==> config.mk <==
export PLATFORM = ihp-sg13g2
export DESIGN_NAME = dsp_mult_stream_ctrl
export DESIGN_NICKNAME = d
export VERILOG_FILES = /design/src/rtl/dsp_stream_pkg.sv /design/src/rtl/dsp_result_fifo.sv /design/src/rtl/dsp_mult_stream_ctrl.sv
export SDC_FILE = /design/constraint.sdc
export NUM_CORES = 1
export LEC_CHECK = 0
export ABC_AREA = 1
export BUFFER_PORTS_ARGS = -buffer_cell sg13g2_buf_2
export CAP_MARGIN = 20
export CORE_MARGIN = 17
export CORE_UTILIZATION = 40
export CTS_BUF_LIST = sg13g2_buf_4 sg13g2_buf_8 sg13g2_buf_16
export DETAILED_ROUTE_END_ITERATION = 6
export SLEW_MARGIN = 0
export SYNTH_ARGS = -nofsm -noshare
export SYNTH_HDL_FRONTEND = slang
export SYNTH_HIERARCHICAL = 1
export SYNTH_SLANG_ARGS = --single-unit
==> constraint.sdc <==
create_clock -name clock_i -period 1.23 [get_ports clock_i]
set_input_delay 0.1845 -clock clock_i [delete_from_list [all_inputs] [get_ports clock_i]]
set_output_delay 0.1845 -clock clock_i [all_outputs]
set_load 0.02 [all_outputs]
==> src/rtl/dsp_stream_pkg.sv <==
// Shared widths and constants for the dsp_t1 stream controller slice.
// The operand bundle travels as one record so the signedness flags stay paired with their data.
package dsp_stream_pkg;

    localparam int unsigned A_W  = 20;
    localparam int unsigned B_W  = 18;
    localparam int unsigned Z_W  = 38;
    localparam int unsigned FB_W = 3;

    localparam logic [FB_W-1:0] FEEDBACK_MULT = 3'h0;

    typedef struct packed {
        logic [A_W-1:0] a;
        logic [B_W-1:0] b;
        logic           unsigned_a;
        logic           unsigned_b;
    } dsp_operands_t;

endpackage

==> src/rtl/dsp_result_fifo.sv <==
// Synchronous first-word fall-through FIFO holding DSP products until the consumer takes them.
// An empty FIFO presents zero on data_o.
module dsp_result_fifo
    import dsp_stream_pkg::*;
#(
    parameter int unsigned DATA_W = Z_W,
    parameter int unsigned DEPTH  = 4
) (
    input  logic                      clock_i,
    input  logic                      reset_i,
    input  logic                      push_i,
    input  logic [DATA_W-1:0]         data_i,
    input  logic                      pop_i,
    output logic [DATA_W-1:0]         data_o,
    output logic                      valid_o,
    output logic [$clog2(DEPTH):0]    count_o
);

    localparam int unsigned PTR_W = $clog2(DEPTH);
    localparam int unsigned CNT_W = PTR_W + 1;

    logic [DATA_W-1:0] mem [DEPTH];
    logic [PTR_W-1:0]  wr_ptr;
    logic [PTR_W-1:0]  rd_ptr;
    logic [CNT_W-1:0]  count;
    logic              do_push;
    logic              do_pop;

    always_comb begin
        do_pop  = pop_i & (count != '0);
        do_push = push_i & ((count != CNT_W'(DEPTH)) | do_pop);
    end

    // Storage carries no reset; the output mux hides stale entries.
    always_ff @(posedge clock_i) begin
        if (do_push) begin
            mem[wr_ptr] <= data_i;
        end
    end

    always_ff @(posedge clock_i) begin
        if (reset_i) begin
            wr_ptr <= '0;
            rd_ptr <= '0;
            count  <= '0;
        end else begin
            if (do_push) begin
                wr_ptr <= wr_ptr + 1'b1;
            end
            if (do_pop) begin
                rd_ptr <= rd_ptr + 1'b1;
            end
            unique case ({do_push, do_pop})
                2'b10:   count <= count + 1'b1;
                2'b01:   count <= count - 1'b1;
                default: count <= count;
            endcase
        end
    end

    always_comb begin
        valid_o = (count != '0);
        data_o  = valid_o ? mem[rd_ptr] : '0;
        count_o = count;
    end

endmodule

==> src/rtl/dsp_mult_stream_ctrl.sv <==
// Feeds operand pairs into a dsp_t1 multiplier and collects its products into a result stream.
// Credits cover both in-flight operations and queued results, so the FIFO can never overflow.
module dsp_mult_stream_ctrl
    import dsp_stream_pkg::*;
#(
    parameter int unsigned DSP_LATENCY = 1,
    parameter int unsigned FIFO_DEPTH  = 4
) (
    input  logic             clock_i,
    input  logic             reset_i,
    input  logic [A_W-1:0]   a_i,
    input  logic [B_W-1:0]   b_i,
    input  logic             unsigned_a_i,
    input  logic             unsigned_b_i,
    input  logic             valid_i,
    output logic             ready_o,
    output logic [A_W-1:0]   dsp_a_o,
    output logic [B_W-1:0]   dsp_b_o,
    output logic             dsp_unsigned_a_o,
    output logic             dsp_unsigned_b_o,
    output logic [FB_W-1:0]  dsp_feedback_o,
    input  logic [Z_W-1:0]   dsp_z_i,
    output logic [Z_W-1:0]   z_o,
    output logic             valid_o,
    input  logic             ready_i
);

    localparam int unsigned CNT_W = $clog2(FIFO_DEPTH) + 1;

    dsp_operands_t      op_q;
    logic [DSP_LATENCY:0] tag_pipe;
    logic [CNT_W-1:0]   inflight;
    logic [CNT_W-1:0]   fifo_count;
    logic [CNT_W:0]     credits_used;
    logic               accept;
    logic               push;
    logic               pop;
    logic               fifo_valid;

    // ready_o depends only on registered counts, never on ready_i.
    always_comb begin
        credits_used = {1'b0, inflight} + {1'b0, fifo_count};
        ready_o      = !reset_i && (credits_used < (CNT_W + 1)'(FIFO_DEPTH));
        accept       = valid_i & ready_o;
        push         = tag_pipe[DSP_LATENCY];
        pop          = fifo_valid & ready_i;
    end

    always_ff @(posedge clock_i) begin
        if (reset_i) begin
            op_q     <= '0;
            tag_pipe <= '0;
            inflight <= '0;
        end else begin
            if (accept) begin
                op_q <= '{a: a_i, b: b_i, unsigned_a: unsigned_a_i, unsigned_b: unsigned_b_i};
            end
            tag_pipe[0] <= accept;
            for (int unsigned i = 1; i <= DSP_LATENCY; i++) begin
                tag_pipe[i] <= tag_pipe[i-1];
            end
            unique case ({accept, push})
                2'b10:   inflight <= inflight + 1'b1;
                2'b01:   inflight <= inflight - 1'b1;
                default: inflight <= inflight;
            endcase
        end
    end

    always_comb begin
        dsp_a_o          = op_q.a;
        dsp_b_o          = op_q.b;
        dsp_unsigned_a_o = op_q.unsigned_a;
        dsp_unsigned_b_o = op_q.unsigned_b;
        dsp_feedback_o   = FEEDBACK_MULT;
    end

    dsp_result_fifo #(
        .DATA_W (Z_W),
        .DEPTH  (FIFO_DEPTH)
    ) u_result_fifo (
        .clock_i (clock_i),
        .reset_i (reset_i),
        .push_i  (push),
        .data_i  (dsp_z_i),
        .pop_i   (pop),
        .data_o  (z_o),
        .valid_o (fifo_valid),
        .count_o (fifo_count)
    );

    assign valid_o = fifo_valid;

endmodule

==> ihp-sg13g2_excerpts/config.mk <==
# From ihp-sg13g2/config.mk (excerpt)
# A value set with ?= is a default, which the design's own settings replace.
export DONT_USE_CELLS += \
sg13g2_lgcp_1 \
sg13g2_sighold \
sg13g2_slgcp_1 \
sg13g2_dfrbp_2
export CORE_MARGIN ?= 17.5
export PLACE_DENSITY ?= 0.65
export MIN_ROUTING_LAYER    ?= Metal2
export MAX_ROUTING_LAYER    ?= Metal5
==> ihp-sg13g2_excerpts/tech.lef <==
# From ihp-sg13g2/lef/sg13g2_tech.lef (excerpt)
LAYER Metal2
  TYPE ROUTING ;
  DIRECTION VERTICAL ;
  PITCH 0.48 ;
  WIDTH 0.20 ;
END Metal2
LAYER Metal3
  TYPE ROUTING ;
  DIRECTION HORIZONTAL ;
  PITCH 0.42 ;
  WIDTH 0.20 ;
END Metal3
LAYER Metal4
  TYPE ROUTING ;
  DIRECTION VERTICAL ;
  PITCH 0.48 ;
  WIDTH 0.20 ;
END Metal4
LAYER Metal5
  TYPE ROUTING ;
  DIRECTION HORIZONTAL ;
  PITCH 0.42 ;
  WIDTH 0.20 ;
END Metal5
# From ihp-sg13g2/lef/sg13g2_stdcell.lef (excerpt)
SITE CoreSite
  CLASS CORE ;
  SIZE 0.48 BY 3.78 ;
END CoreSite
==> ihp-sg13g2_excerpts/setRC.tcl <==
# From ihp-sg13g2/setRC.tcl (excerpt)
# kohm/um and pF/um, for estimates until the routed wires are extracted.
set_layer_rc -layer Metal2 -resistance 2.53519E-03 -capacitance 1.69121E-04
set_layer_rc -layer Metal3 -resistance 1.54329E-03 -capacitance 1.82832E-04
set_layer_rc -layer Metal4 -resistance 6.31424E-04 -capacitance 1.66454E-04
set_layer_rc -layer Metal5 -resistance 6.84051E-04 -capacitance 8.57431E-05
set_wire_rc -signal -resistance 2.07259E-03 -capacitance 1.73072E-04
set_wire_rc -clock -resistance 2.48603E-03 -capacitance 1.44812E-04
==> ihp-sg13g2_excerpts/cells.lib <==
/* An excerpt, not the whole library; the values are those that the flow read. It holds, for a
   selection of cell families, the type with the most instances after synthesis of run 1. Some cells
   of the worst setup path after layout of run 1 are included. Delay tables are given for some arcs
   of that path, cut to the rows and columns near its slews and loads. The other tables are samples,
   cut to their first index points. Other cells, attributes and tables are omitted. */
/* ihp-sg13g2/lib/sg13g2_stdcell_typ_1p20V_25C.lib */
library (sg13g2_stdcell_typ_1p20V_25C) {
  delay_model : table_lookup;
  capacitive_load_unit (1,pf);
  leakage_power_unit : "1pW";
  time_unit : "1ns";
  voltage_unit : "1V";
  nom_temperature : 25;
  nom_voltage : 1.2;
  operating_conditions (sg13g2_stdcell_typ_1p20V_25C) {
    process : 1;
    temperature : 25;
    voltage : 1.2;
  }
  lu_table_template (TIMING_DELAY_7x7ds1) {
    variable_1 : input_net_transition;
    variable_2 : total_output_net_capacitance;
  }
  power_lut_template (passive_POWER_7x1ds1) {
    variable_1 : input_transition_time;
  }
  cell (sg13g2_a21oi_2) {
    area : 14.5152;
    pin (Y) {
      direction : "output";
      function : "!((A1*A2)+B1)";
      timing () {
        related_pin : "A1";
        timing_sense : negative_unate;
        timing_type : combinational;
        cell_fall (TIMING_DELAY_7x7ds1) {
          index_1 ("0.0966, 0.174");
          index_2 ("0.001, 0.0468, 0.078");
          values ( \
            "0.0637239, 0.17566, 0.240317", \
            "0.0806653, 0.212489, 0.280869" \
          );
        }
      }
    }
    pin (A1) {
      direction : "input";
      capacitance : 0.00581304;
    }
    pin (A2) {
      direction : "input";
      capacitance : 0.00608028;
    }
    pin (B1) {
      direction : "input";
      capacitance : 0.00564011;
    }
  }
  cell (sg13g2_buf_16) {
    area : 45.36;
    pin (X) {
      direction : "output";
      function : "A";
      timing () {
        related_pin : "A";
        timing_sense : positive_unate;
        timing_type : combinational;
        cell_fall (TIMING_DELAY_7x7ds1) {
          index_1 ("0.0186, 0.0966");
          index_2 ("0.001, 0.3744, 0.624");
          values ( \
            "0.0631229, 0.12956, 0.165312", \
            "0.100157, 0.167888, 0.203552" \
          );
        }
      }
    }
    pin (A) {
      direction : "input";
      capacitance : 0.0170499;
    }
  }
  cell (sg13g2_buf_8) {
    area : 23.5872;
    pin (X) {
      direction : "output";
      function : "A";
      timing () {
        related_pin : "A";
        timing_sense : positive_unate;
        timing_type : combinational;
        cell_fall (TIMING_DELAY_7x7ds1) {
          index_1 ("0.0186, 0.0966, 0.174");
          index_2 ("0.001, 0.1872, 0.312");
          values ( \
            "0.0630408, 0.128584, 0.164302", \
            "0.100198, 0.166951, 0.202729", \
            "0.124937, 0.193854, 0.229647" \
          );
        }
      }
    }
    pin (A) {
      direction : "input";
      capacitance : 0.00856578;
    }
  }
  cell (sg13g2_dfrbpq_1) {
    area : 48.9888;
    cell_leakage_power : 510.516;
    pin (Q) {
      direction : "output";
      function : "IQ";
    }
    pin (CLK) {
      direction : "input";
      capacitance : 0.00276968;
      internal_power () {
        rise_power (passive_POWER_7x1ds1) {
          index_1 ("0.0186, 0.0966");
          values ( \
            "0.0110468, 0.0106605" \
          );
        }
      }
    }
    pin (D) {
      direction : "input";
      capacitance : 0.00141962;
    }
    pin (RESET_B) {
      direction : "input";
      capacitance : 0.00508666;
    }
    ff (IQ,IQN) {
      clear : "RESET_B'";
      clocked_on : "CLK";
      next_state : "D";
    }
  }
  cell (sg13g2_dfrbpq_2) {
    area : 50.8032;
    pin (Q) {
      direction : "output";
      function : "IQ";
      timing () {
        related_pin : "CLK";
        timing_sense : non_unate;
        timing_type : rising_edge;
        cell_rise (TIMING_DELAY_7x7ds1) {
          index_1 ("0.0186, 0.0966, 0.174");
          index_2 ("0.001, 0.0468, 0.078");
          values ( \
            "0.167479, 0.239245, 0.282804", \
            "0.205028, 0.276785, 0.320311", \
            "0.230715, 0.302456, 0.345941" \
          );
        }
      }
    }
    pin (CLK) {
      direction : "input";
      capacitance : 0.00277906;
    }
    pin (D) {
      direction : "input";
      capacitance : 0.00142328;
    }
    pin (RESET_B) {
      direction : "input";
      capacitance : 0.00513072;
    }
    ff (IQ,IQN) {
      clear : "RESET_B'";
      clocked_on : "CLK";
      next_state : "D";
    }
  }
  cell (sg13g2_inv_1) {
    area : 5.4432;
    cell_leakage_power : 63.0032;
    pin (Y) {
      direction : "output";
      function : "!(A)";
    }
    pin (A) {
      direction : "input";
      capacitance : 0.00286745;
    }
  }
  cell (sg13g2_inv_4) {
    area : 10.8864;
    pin (Y) {
      direction : "output";
      function : "!(A)";
      timing () {
        related_pin : "A";
        timing_sense : negative_unate;
        timing_type : combinational;
        cell_fall (TIMING_DELAY_7x7ds1) {
          index_1 ("0.0186, 0.0966, 0.174");
          index_2 ("0.001, 0.0936, 0.156");
          values ( \
            "0.0162646, 0.0721143, 0.106943", \
            "0.0319803, 0.117677, 0.155566", \
            "0.0399339, 0.151627, 0.196367" \
          );
        }
      }
    }
    pin (A) {
      direction : "input";
      capacitance : 0.0112211;
    }
  }
  cell (sg13g2_nand2_1) {
    area : 7.2576;
    cell_leakage_power : 81.2456;
    pin (Y) {
      direction : "output";
      function : "!(A*B)";
    }
    pin (A) {
      direction : "input";
      capacitance : 0.00288593;
    }
    pin (B) {
      direction : "input";
      capacitance : 0.00297812;
    }
  }
  cell (sg13g2_o21ai_1) {
    area : 9.072;
    cell_leakage_power : 126.64;
    pin (Y) {
      direction : "output";
      function : "!((A1+A2)*B1)";
      timing () {
        related_pin : "A2";
        timing_sense : negative_unate;
        timing_type : combinational;
        cell_rise (TIMING_DELAY_7x7ds1) {
          index_1 ("0.0186, 0.0966, 0.174");
          index_2 ("0.001, 0.0234");
          values ( \
            "0.0584838, 0.216364", \
            "0.0878974, 0.251992", \
            "0.108542, 0.286795" \
          );
        }
      }
    }
    pin (A1) {
      direction : "input";
      capacitance : 0.00337155;
    }
    pin (A2) {
      direction : "input";
      capacitance : 0.0033406;
    }
    pin (B1) {
      direction : "input";
      capacitance : 0.00320963;
    }
  }
}
# The excerpt's cells in the synthesized netlist of run 1
# synth_cells_by_type
cell_type	count	area_um2
o21ai_1	232	2104.7
dfrbpq_1	206	10091.7
nand2_1	173	1255.6
inv_1	136	740.3
buf_8	4	94.3
a21oi_2	1	14.5
types not in the excerpt (18)	358	3224.2
total	1110	17525.3

# Slew, load and delay along the final worst setup path of run 1
# Extracted parasitics: loads include the wires, and delays are computed at the effective capacitance, not at the whole load.
# layout_launch
path_kind	register -> output
launch_clock_arrival_ns	0.2968
# layout_path_arcs
cell_type	pins	edges	wire_delay_in_ns	input_transition_ns	output_load_pF	arc_delay_ns	out_arrival_ns
dfrbpq_2	CLK -> Q	rise -> rise	0.0000	0.0261	0.0259	0.2100	0.5068
inv_4	A -> Y	rise -> fall	0.0001	0.0639	0.0238	0.0433	0.5502
buf_8	A -> X	fall -> fall	0.0001	0.0309	0.0320	0.0797	0.6300
buf_8	A -> X	fall -> fall	0.0006	0.0271	0.0558	0.0862	0.7168
buf_16	A -> X	fall -> fall	0.0003	0.0352	0.0486	0.0793	0.7964
o21ai_1	A2 -> Y	fall -> rise	0.0006	0.0251	0.0137	0.1505	0.9476
a21oi_2	A1 -> Y	rise -> fall	0.0003	0.1644	0.0119	0.1094	1.0572
buf_8	A -> X	fall -> fall	0.0002	0.0749	0.0272	0.0990	1.1564
# layout_capture
arrival_ns	1.1572
required_time_ns	1.0455
setup_slack_ns	-0.1117

==> results of run 1 <==
==> metrics by stage <==
step / TNS [ns] / instances
2_1_floorplan: 0 / 1316
3_3_place_gp: -0.105 / 1546
3_5_place_dp: -2.71 / 1548
4_1_cts: -4.38 / 1590
5_1_grt: -13.80 / 1607
6_report: -3.75 / 1607
==> how the worst max path moves through the flow <==
stage                              from                       end  cells past startpoint
4_1_cts                            flop                    z_o[5]                      8
2_1_floorplan  u_result_fifo/count_o[1]  u_result_fifo/mem[3][10]                     13
5_1_grt                            flop                   z_o[36]                      6
3_3_place_gp                    ready_i  u_result_fifo/mem[0][10]                      9
3_5_place_dp                       flop                    z_o[9]                      8
6_report                           flop                   z_o[37]                      7
==> critical path: stages (launching register included) <==
cell,delay [ns]
dfrbpq_2,0.21
inv_4,0.04
buf_8,0.08
buf_8,0.09
buf_16,0.08
o21ai_1,0.15
a21oi_2,0.11
buf_8,0.10
==> layout by cell type, fill, tap and decap left out, drive strengths merged, types with 12 or more instances in the layout <==
cell type	synthesis	final
a21oi	81	81
buf	80	370
dfrbpq	206	206
inv	138	139
nand2	175	175
nand2b	77	77
nand3	90	90
nor2	12	12
o21ai	232	232
tiehi	2	206
==> logic make-up after synthesis <==
family	Yosys count
buffers and inverters	218
other	3
flip-flops	206
AND/OR/NAND/NOR	367
XOR/XNOR	3
AO/OA/AOI/OAI	313
==> where the power goes <==
part	internal [W]	switching, W
combinational	0.000704	0.000759
clock	0.00359	0.00192
sequential	0.00998	0.000217
total	0.0143	0.00289
==> cells in the mapped netlist <==
cell type  instances  share of area
o21ai_1          232           0.12
dfrbpq_1         206           0.58
nand2_1          173          0.072
inv_1            136          0.042
nand3_1           90          0.047
a21oi_1           80          0.041
nand2b_1          77          0.040
buf_1             42          0.017
buf_2             26          0.013
nor2_1             9         0.0037
buf_4              8         0.0066
nor2b_1            5         0.0026
nor3_1             5         0.0026
buf_8              4         0.0054
nor2_2             3         0.0019
xnor2_1            3         0.0025
inv_2              2        0.00083
nand2_2            2         0.0012
tiehi              2        0.00083
a21oi_2            1        0.00083
and3_1             1        0.00072
nand3b_1           1        0.00072
nand4_1            1        0.00062
tielo              1        0.00041
==> layout make-up <==
type                            instances  area, µm²
Fill cell                            2277      17900
Inverter                              138        767
Clock buffer                           33       1390
Timing Repair Buffer                  337       4830
Multi-Input combinational cell        683       6100
Clock inverter                          1       7.26
Tie cell                              209       1520
Sequential cell                       206      10100
==> registers in the layout, indices dropped and copies added, names as in the netlist, named ones only <==
| register | flops |
|---|---|
| u_result_fifo/wr_ptr | 2 |
| dsp_unsigned_a_o | 1 |
| dsp_a_o | 20 |
| u_result_fifo/count_o | 3 |
| dsp_b_o | 18 |
| u_result_fifo/mem | 152 |
| dsp_unsigned_b_o | 1 |
| u_result_fifo/rd_ptr | 2 |
| tag_pipe | 2 |
| inflight | 3 |
==> routing by layer <==
metal	vias up	wire length, µm
Metal2	3499	18300
Metal1	4551	-
Metal4	0	286
Metal3	51	15700
Metal5	-	0
==> what timing repair did <==
| item | 4_1_cts | 5_1_grt |
|---|---|---|
| resized for setup | 91 | 157 |
| endpoints found under the setup margin | 70 | 197 |
| pin swaps | 15 | 37 |
| hold endpoints to repair | 0 | 0 |
| setup buffers | 8 | 19 |
==> key figures, run 1 <==
Floorplanning
  – I/O pins: around 170
  – # rows: 54
  – Core box area: 42600 µm²
  – N_taps: 0
  – Die area: around 59000 µm²
  – Die W: 243 µm
  – Initial core utilization: 0.411
  – Die Height: 243 µm

Global routing
  – First-pass GRT wire length: 52.2 mm
  – Remaining Overflow, GRT: 0
  – GRT Metal3 Usage: 0.126
  – Metal4 GRT Util: 0
  – Metal2 Resource Use GR: 0.170
  – Vias in the first global route: 8406
  – Largest net degree at the start of global routing: 9
  – Busiest grt layer: Metal2
  – Antenna violations before repair: 0
  – Gr usage total: 0.0730

Critical path
  – Setup crit start kind: flop
  – Critical path arrival: 1.16 ns
  – Crit-path max FO: 8
  – Critical path required time: 1.05 ns
  – Worst R2R Path Depth: 12
  – RR Endpoint: u_result_fifo/mem[2][21]
  – Setup crit end kind: output port
  – RR Startpoint: u_result_fifo/count_o[2]
  – Worst reg-to-reg setup slack: -0.06 ns
  – Crit Path Category: reg -> out

Drt
  – Vias per cell: roughly 5.0
  – WL final: 34.3 mm
  – Drt first pass iters: 4
  – DRT antenna net count: 0
  – DRT iter0 DRCs: about 300
  – Drt drc: 0
  – Routed WL per cell: roughly 21 µm
  – Vias: 8101

Synthesis
  – Xor/xnor cell area share of the yosys netlist: 0.00248
  – Mux contribution to synthesized area: 0
  – Number of synthesized register bits: 206
  – Post-Syn Instances: 1110
  – Register area share after synthesis: 0.576
  – Cell area after synthesis: 17500 µm²
  – Compound-Gate Fraction of Synth Area: 0.162
  – Yosys warnings: 4
  – Largest family of logic cells by synthesized area: simple AND/OR/NAND/NOR gates
  – Syn Area/Cell: 15.8 µm²
  – Post-synth cell types: 24
  – Simple-gate area share of the yosys netlist: 0.172

Layout
  – Syn-to-layout area delta: 41.0%
  – Diodes inserted: 0
  – Nets: 1688
  – Share of layout cells above drive strength 1: 0.230
  – Final instance area: about 25000 µm²
  – Post-layout util: 0.580

Power
  – VDD IR-drop max: ~0.013 V
  – P per Cell Area: 695 nW/µm²
  – Power, Total: roughly 0.017 W
  – P_leak: 1300 nW

Worst hold path
  – Hold path depth: 3
  – Min-delay worst type: in -> reg
  – Worst Hold End: dsp_a_o[0]
  – Min-delay src: a_i[0]

STA
  – Period utilisation layout: 1.09
  – Endpoints failing setup: 56
  – Hold_ws: 0.0595 ns
  – RSZ-0062 raised after global routing: true
  – Worst-margin pin slew: 0.189 ns
  – Final Skew: 0.0124 ns
  – Slew Viols, Final: 0
  – Fmax: 0.745 GHz
  – Post-layout min period: 1.34 ns
  – Fin. Hold Viols: 0
  – Setup ws final: -0.112 ns
  – Slew margin rel.: 0.925
  – Max-fanout violation count: 0

CTS
  – H-tree levels: 2
  – Clock root buffer: buf_8
  – CTS Sinks: a little over 200
  – Worst-path clk slew: 0.03 ns
  – Clock latency on the worst-skew pair: approximately 0.3 ns
  – Clock tree buffer depth: 3
  – Hold Buf Count CTS: 0
  – TritonCTS clock tree: done
  – Number of buffers created by CTS: 31

Place
  – Post-placement setup slack: -0.176 ns
  – DP Wirelength: 26.1 mm
  – # port buffers: about 160
  – Placement Cell Area: about 21000 µm²
  – GP Congestion: 0.577

Outcome
  – Status: finished, violations left
  – Failing checks: negative setup slack

Job
  – Max Cap Viol: 0
Note: power is estimated with default switching activity, not from simulation.
==> inputs of run 2 (changes only) <==
--- a/config.mk
+++ b/config.mk
@@ -6,8 +6,9 @@
 export NUM_CORES = 1
 export LEC_CHECK = 0
 export ABC_AREA = 1
-export BUFFER_PORTS_ARGS = -buffer_cell sg13g2_buf_2
+export BUFFER_PORTS_ARGS = -buffer_cell sg13g2_buf_1
 export CAP_MARGIN = 20
+export CORE_ASPECT_RATIO = 1.1
 export CORE_MARGIN = 17
 export CORE_UTILIZATION = 40
 export CTS_BUF_LIST = sg13g2_buf_4 sg13g2_buf_8 sg13g2_buf_16
==> key figures, run 2 (synthesized netlist as in run 1, its figures left out) <==
STA
  – Slew Viols, Final: 0
  – Worst-margin pin slew: 0.198 ns
  – Setup ws final: -0.163 ns
  – RSZ-0062 raised after global routing: true
  – Hold_ws: between 0.04 and 0.05 ns
  – Period utilisation layout: 1.13
  – Fin. Hold Viols: 0
  – Max-fanout violation count: 0
  – Final Skew: between 0.008 and 0.009 ns
  – Post-layout min period: 1.39 ns
  – Slew margin rel.: 0.921
  – Endpoints failing setup: 56
  – Fmax: 0.718 GHz

Outcome
  – Failing checks: negative setup slack
  – Status: finished, violations left

Floorplanning
  – # rows: 57
  – Die area: 59200 µm²
  – I/O pins: 165
  – Core box area: 42900 µm²
  – Initial core utilization: 0.408
  – Die Height: approximately 250 µm
  – Die W: between 200 and 250 µm
  – N_taps: 0

Drt
  – Drt drc: 0
  – Vias per cell: 5.13
  – Drt first pass iters: 4
  – DRT antenna net count: 0
  – WL final: 35.7 mm
  – Vias: 8261
  – Routed WL per cell: 22.1 µm
  – DRT iter0 DRCs: 455

Global routing
  – Antenna violations before repair: 0
  – Largest net degree at the start of global routing: 9
  – First-pass GRT wire length: 53.9 mm
  – Gr usage total: 0.0753
  – Vias in the first global route: 8503
  – Remaining Overflow, GRT: 0

CTS
  – CTS Sinks: 206
  – Clock root buffer: buf_8
  – Clock latency on the worst-skew pair: 0.30 ns
  – TritonCTS clock tree: done
  – Number of buffers created by CTS: 31
  – Clock tree buffer depth: 3
  – H-tree levels: 2
  – Worst-path clk slew: 0.03 ns

Critical path
  – Top delay family on crit path: buffers and inverters
  – Critical path arrival: ~1.2 ns
  – Setup crit end kind: output port
  – CP most frequent cell: buf_8
  – Slowest cell on crit path: dfrbpq_2
  – Crit-path max FO: 7
  – Worst path cell trace: inv_8, buf_16, buf_1, buf_8, nand2b_1, nand3_1, a21oi_2, buf_8
  – Slowest cell delay on critical path: ~0.23 ns
  – Critical path required time: 1.05 ns
  – Setup crit start kind: flop
  – Crit Path Category: reg -> out
  – CP bufs+invs: 5

Layout
  – Most common cell after layout, fill and taps aside: o21ai_1
  – Syn-to-layout area delta: 45.2%
  – Most frequent cells in the layout: o21ai_1, tiehi, dfrbpq_1, buf_1, nand2_1
  – Max reg flops: 152
  – Share of layout cells above drive strength 1: 0.178
  – Diodes inserted: 0
  – Nets: 1691
  – Fill cells: 2184
  – Largest Register: u_result_fifo/mem

Place
  – # port buffers: around 160
  – DP Wirelength: 26.4 mm
  – GP Congestion: 0.571

Worst hold path
  – Min-delay worst type: in -> reg

Power
  – VDD IR-drop max: about 0.051 V
  – P per Cell Area: just under 700 nW/µm²
  – Power, Total: 0.0174 W
  – P_leak: 1300 nW

Job
  – Max Cap Viol: 0
run 2: through the flow:
step | std cells | TNS [ns] | utilization | cell area, µm² | setup WS [ns]
after floorplan | 1316 | 0 | - | 19100 | 0.0101
after global placement | 1547 | -1.87 | 0.489 | 21000 | -0.0999
after detailed placement | 1547 | -2.94 | 0.489 | 21000 | -0.118
after CTS | 1590 | -4.32 | 0.551 | 23600 | -0.144
after global routing | 1610 | -13.97 | 0.593 | 25500 | -0.238
final | 1610 | -3.20 | 0.593 | 25500 | -0.163
run 2: metal layers:
layer	global-route usage	wire length (µm)	up-vias
Metal5	0	19	-
Metal4	0.000508	513	4
Metal3	0.125	15600	87
Metal2	0.182	19500	3597
Metal1	-	-	4573
run 2: repair_timing:
action                                  4_1_cts  5_1_grt
endpoints found under the hold margin         0        0
resized for setup                           173      180
pin swaps                                    30       48
setup buffers                                 9       23
endpoints found under the setup margin       91      195
hold buffers                                  0        0
run 2: area by class of cell:
| class | count | area (µm²) | share of cell area |
|---|---|---|---|
| multi-input cells | 683 | 6250 | 0.245 |
| flip-flops and latches | 206 | 10100 | 0.397 |
| clock inverters | 1 | 7.26 | 0.000285 |
| inverters | 138 | 793 | 0.0312 |
| tie cells | 209 | 1520 | 0.0596 |
| clock buffers | 33 | 1390 | 0.0545 |
| repair buffers | 340 | 5400 | 0.212 |
run 2: worst paths after layout:
| path | cells past startpoint | from | slack, ns | endpoint |
|---|---|---|---|---|
| worst max register to register | 13 | u_result_fifo/count_o[1] | -0.03 | u_result_fifo/mem[1][21] |
| worst min-delay path | 3 | unsigned_b_i | 0.05 | dsp_unsigned_b_o |
| worst min register to register | 1 | tag_pipe[0] | 0.26 | tag_pipe[1] |
| worst max-delay path | 8 | flop | -0.16 | z_o[24] |
run 2: power by group:
| part | total [W] | switching (W) | internal, W |
|---|---|---|---|
| Sequential | 0.0102 | 0.000231 | 0.00998 |
| Combinational | 0.00161 | 0.000820 | 0.000790 |
| Clock | 0.00555 | 0.00196 | 0.00359 |
run 2: tightest hold or removal path: stages:
cell and delay (ns):
buf_1 0.05, inv_1 0.03, o21ai_1 0.05
==> inputs of run 3 (changes only) <==
==> constraint.sdc (replaced) <==
create_clock -name clock_i -period 1.23 [get_ports clock_i]
set_input_delay 0.0615 -clock clock_i [delete_from_list [all_inputs] [get_ports clock_i]]
set_output_delay 0.0615 -clock clock_i [all_outputs]
set_load 0.02 [all_outputs]
==> key figures, run 3 (synthesized netlist as in run 1, its figures left out) <==
Place
  – DP Wirelength: 26.2 mm
  – GP Congestion: 0.572
  – # port buffers: approximately 160
  – Placed cells: roughly 1500

Drt
  – DRT iter0 DRCs: 426
  – Drt drc: 0
  – DRT antenna net count: 0
  – Vias per cell: 5.16
  – Drt first pass iters: 5
  – Vias: between 8000 and 9000
  – WL final: around 36 mm
  – Routed WL per cell: 21.9 µm

STA
  – RSZ-0062 raised after global routing: true
  – Max-fanout violation count: 0
  – Hold_ws: 0.0112 ns
  – Slew Viols, Final: 0
  – Setup ws final: -0.0287 ns
  – Fin. Hold Viols: 0
  – Endpoints failing setup: 2
  – Post-layout min period: approximately 1.3 ns
  – Setup TNS: -0.0298 ns
  – Fmax: slightly below 0.8 GHz
  – Period utilisation layout: 1.02
  – Final Skew: 0.00486 ns
  – Worst-margin pin slew: 0.218 ns
  – Slew margin rel.: 0.913

Critical path
  – Critical path arrival: 1.20 ns
  – Setup crit start kind: flop
  – Critical path required time: 1.17 ns
  – Setup crit end kind: output port
  – Crit Path Category: reg -> out
  – Crit-path max FO: 5

Power
  – VDD IR-drop max: 0.0104 V
  – P per Cell Area: 693 nW/µm²
  – P_leak: ~1300 nW
  – Power, Total: 0.0173 W

Outcome
  – Status: finished, violations left
  – Failing checks: negative setup slack

CTS
  – Clock root buffer: buf_8
  – Clock tree buffer depth: 3
  – H-tree levels: 2
  – Clock latency on the worst-skew pair: approximately 0.3 ns
  – TritonCTS clock tree: done
  – Number of buffers created by CTS: 31
  – CTS Sinks: 206
  – Worst-path clk slew: around 0.03 ns

Global routing
  – Largest net degree at the start of global routing: 9
  – Antenna violations before repair: 0
  – Remaining Overflow, GRT: 0
  – First-pass GRT wire length: about 57 mm
  – Gr usage total: 0.0795
  – Vias in the first global route: 8791

Layout
  – Most common cell after layout, fill and taps aside: o21ai_1
  – Diodes inserted: 0
  – Most frequent cells in the layout: o21ai_1, tiehi, dfrbpq_1, buf_1, nand2_1
  – Nets: between 1500 and 2000
  – Syn-to-layout area delta: 42.3%
  – Largest Register: u_result_fifo/mem
  – Post-route insts no fill: 1652
  – Share of layout cells above drive strength 1: 0.153
  – Max reg flops: 152

Floorplanning
  – Die W: 234 µm
  – Initial core utilization: 0.408
  – Die area: 59200 µm²
  – # rows: between 50 and 60
  – I/O pins: between 150 and 200
  – Core box area: 42900 µm²
  – N_taps: 0
  – Die Height: 254 µm

Job
  – Max Cap Viol: 0

Worst hold path
  – Min-delay worst type: in -> reg
run 3: cell types whose count changed in the layout (fill, tap and decap cells not counted), moves of 7 or more:
cell           delta
nand2_1           +7
dlygate4sd3_1    +58
nand2_2           -7
buf_1             -7
a21oi_1          +16
buf_8            -26
buf_16           -25
a21oi_2          -16
buf_2            +27
buf_4            +15
run 3: report_power, final:
group,internal [W],switching (W)
Clock,0.00359,0.00193
Sequential,0.00998,0.000225
Combinational,0.000753,0.000804
run 3: routing by layer:
| layer | GRT usage | vias to the layer above | routed length, µm |
|---|---|---|---|
| Metal1 | - | 4635 | - |
| Metal2 | 0.194 | 3722 | 19600 |
| Metal3 | 0.128 | 162 | 15600 |
| Metal4 | 0.00167 | 6 | 951 |
| Metal5 | 0 | - | 11 |
run 3: area by class of cell:
type,count,area (µm²)
repair buffers,382,5020
clock inverters,1,7.26
flip-flops and latches,206,10100
clock buffers,33,1390
inverters,138,767
fillers,2270,18000
tie cells,209,1520
multi-input cells,683,6140
run 3: per-stage QoR:
step | worst slack [ns] | utilization | instance area [µm²]
floorplan | 0.0101 | - | 19100
finish | -0.0287 | 0.581 | 24900
global route | -0.104 | 0.581 | 24900
global placement | 0.0116 | 0.485 | 20800
detailed placement | -0.0386 | 0.485 | 20800
CTS | -0.0330 | 0.555 | 23800
run 3: critical path, cell delays in order, from the launching register on:
cell and delay (ns):
dfrbpq_2 0.22, inv_4 0.06, buf_16 0.08, buf_8 0.08, buf_8 0.08, o21ai_1 0.16, a21oi_2 0.12, buf_8 0.10
run 3: final timing paths:
path / startpoint / to / slack (ns) / depth (start not counted)
max: flop / z_o[24] / -0.03 / 7
min: dsp_z_i[36] / u_result_fifo/mem[2][36] / 0.01 / 3
max reg2reg: u_result_fifo/count_o[1] / u_result_fifo/mem[1][12] / 0 / 13
min reg2reg: tag_pipe[0] / tag_pipe[1] / 0.26 / 1
run 3: what timing repair did:
item                                    in CTS  in global routing
endpoints found under the setup margin      78                189
hold buffers                                58                  0
pin swaps                                   23                 27
gates resized for setup                    125                142
hold endpoints to repair                    87                  0
setup buffers                               13                 14
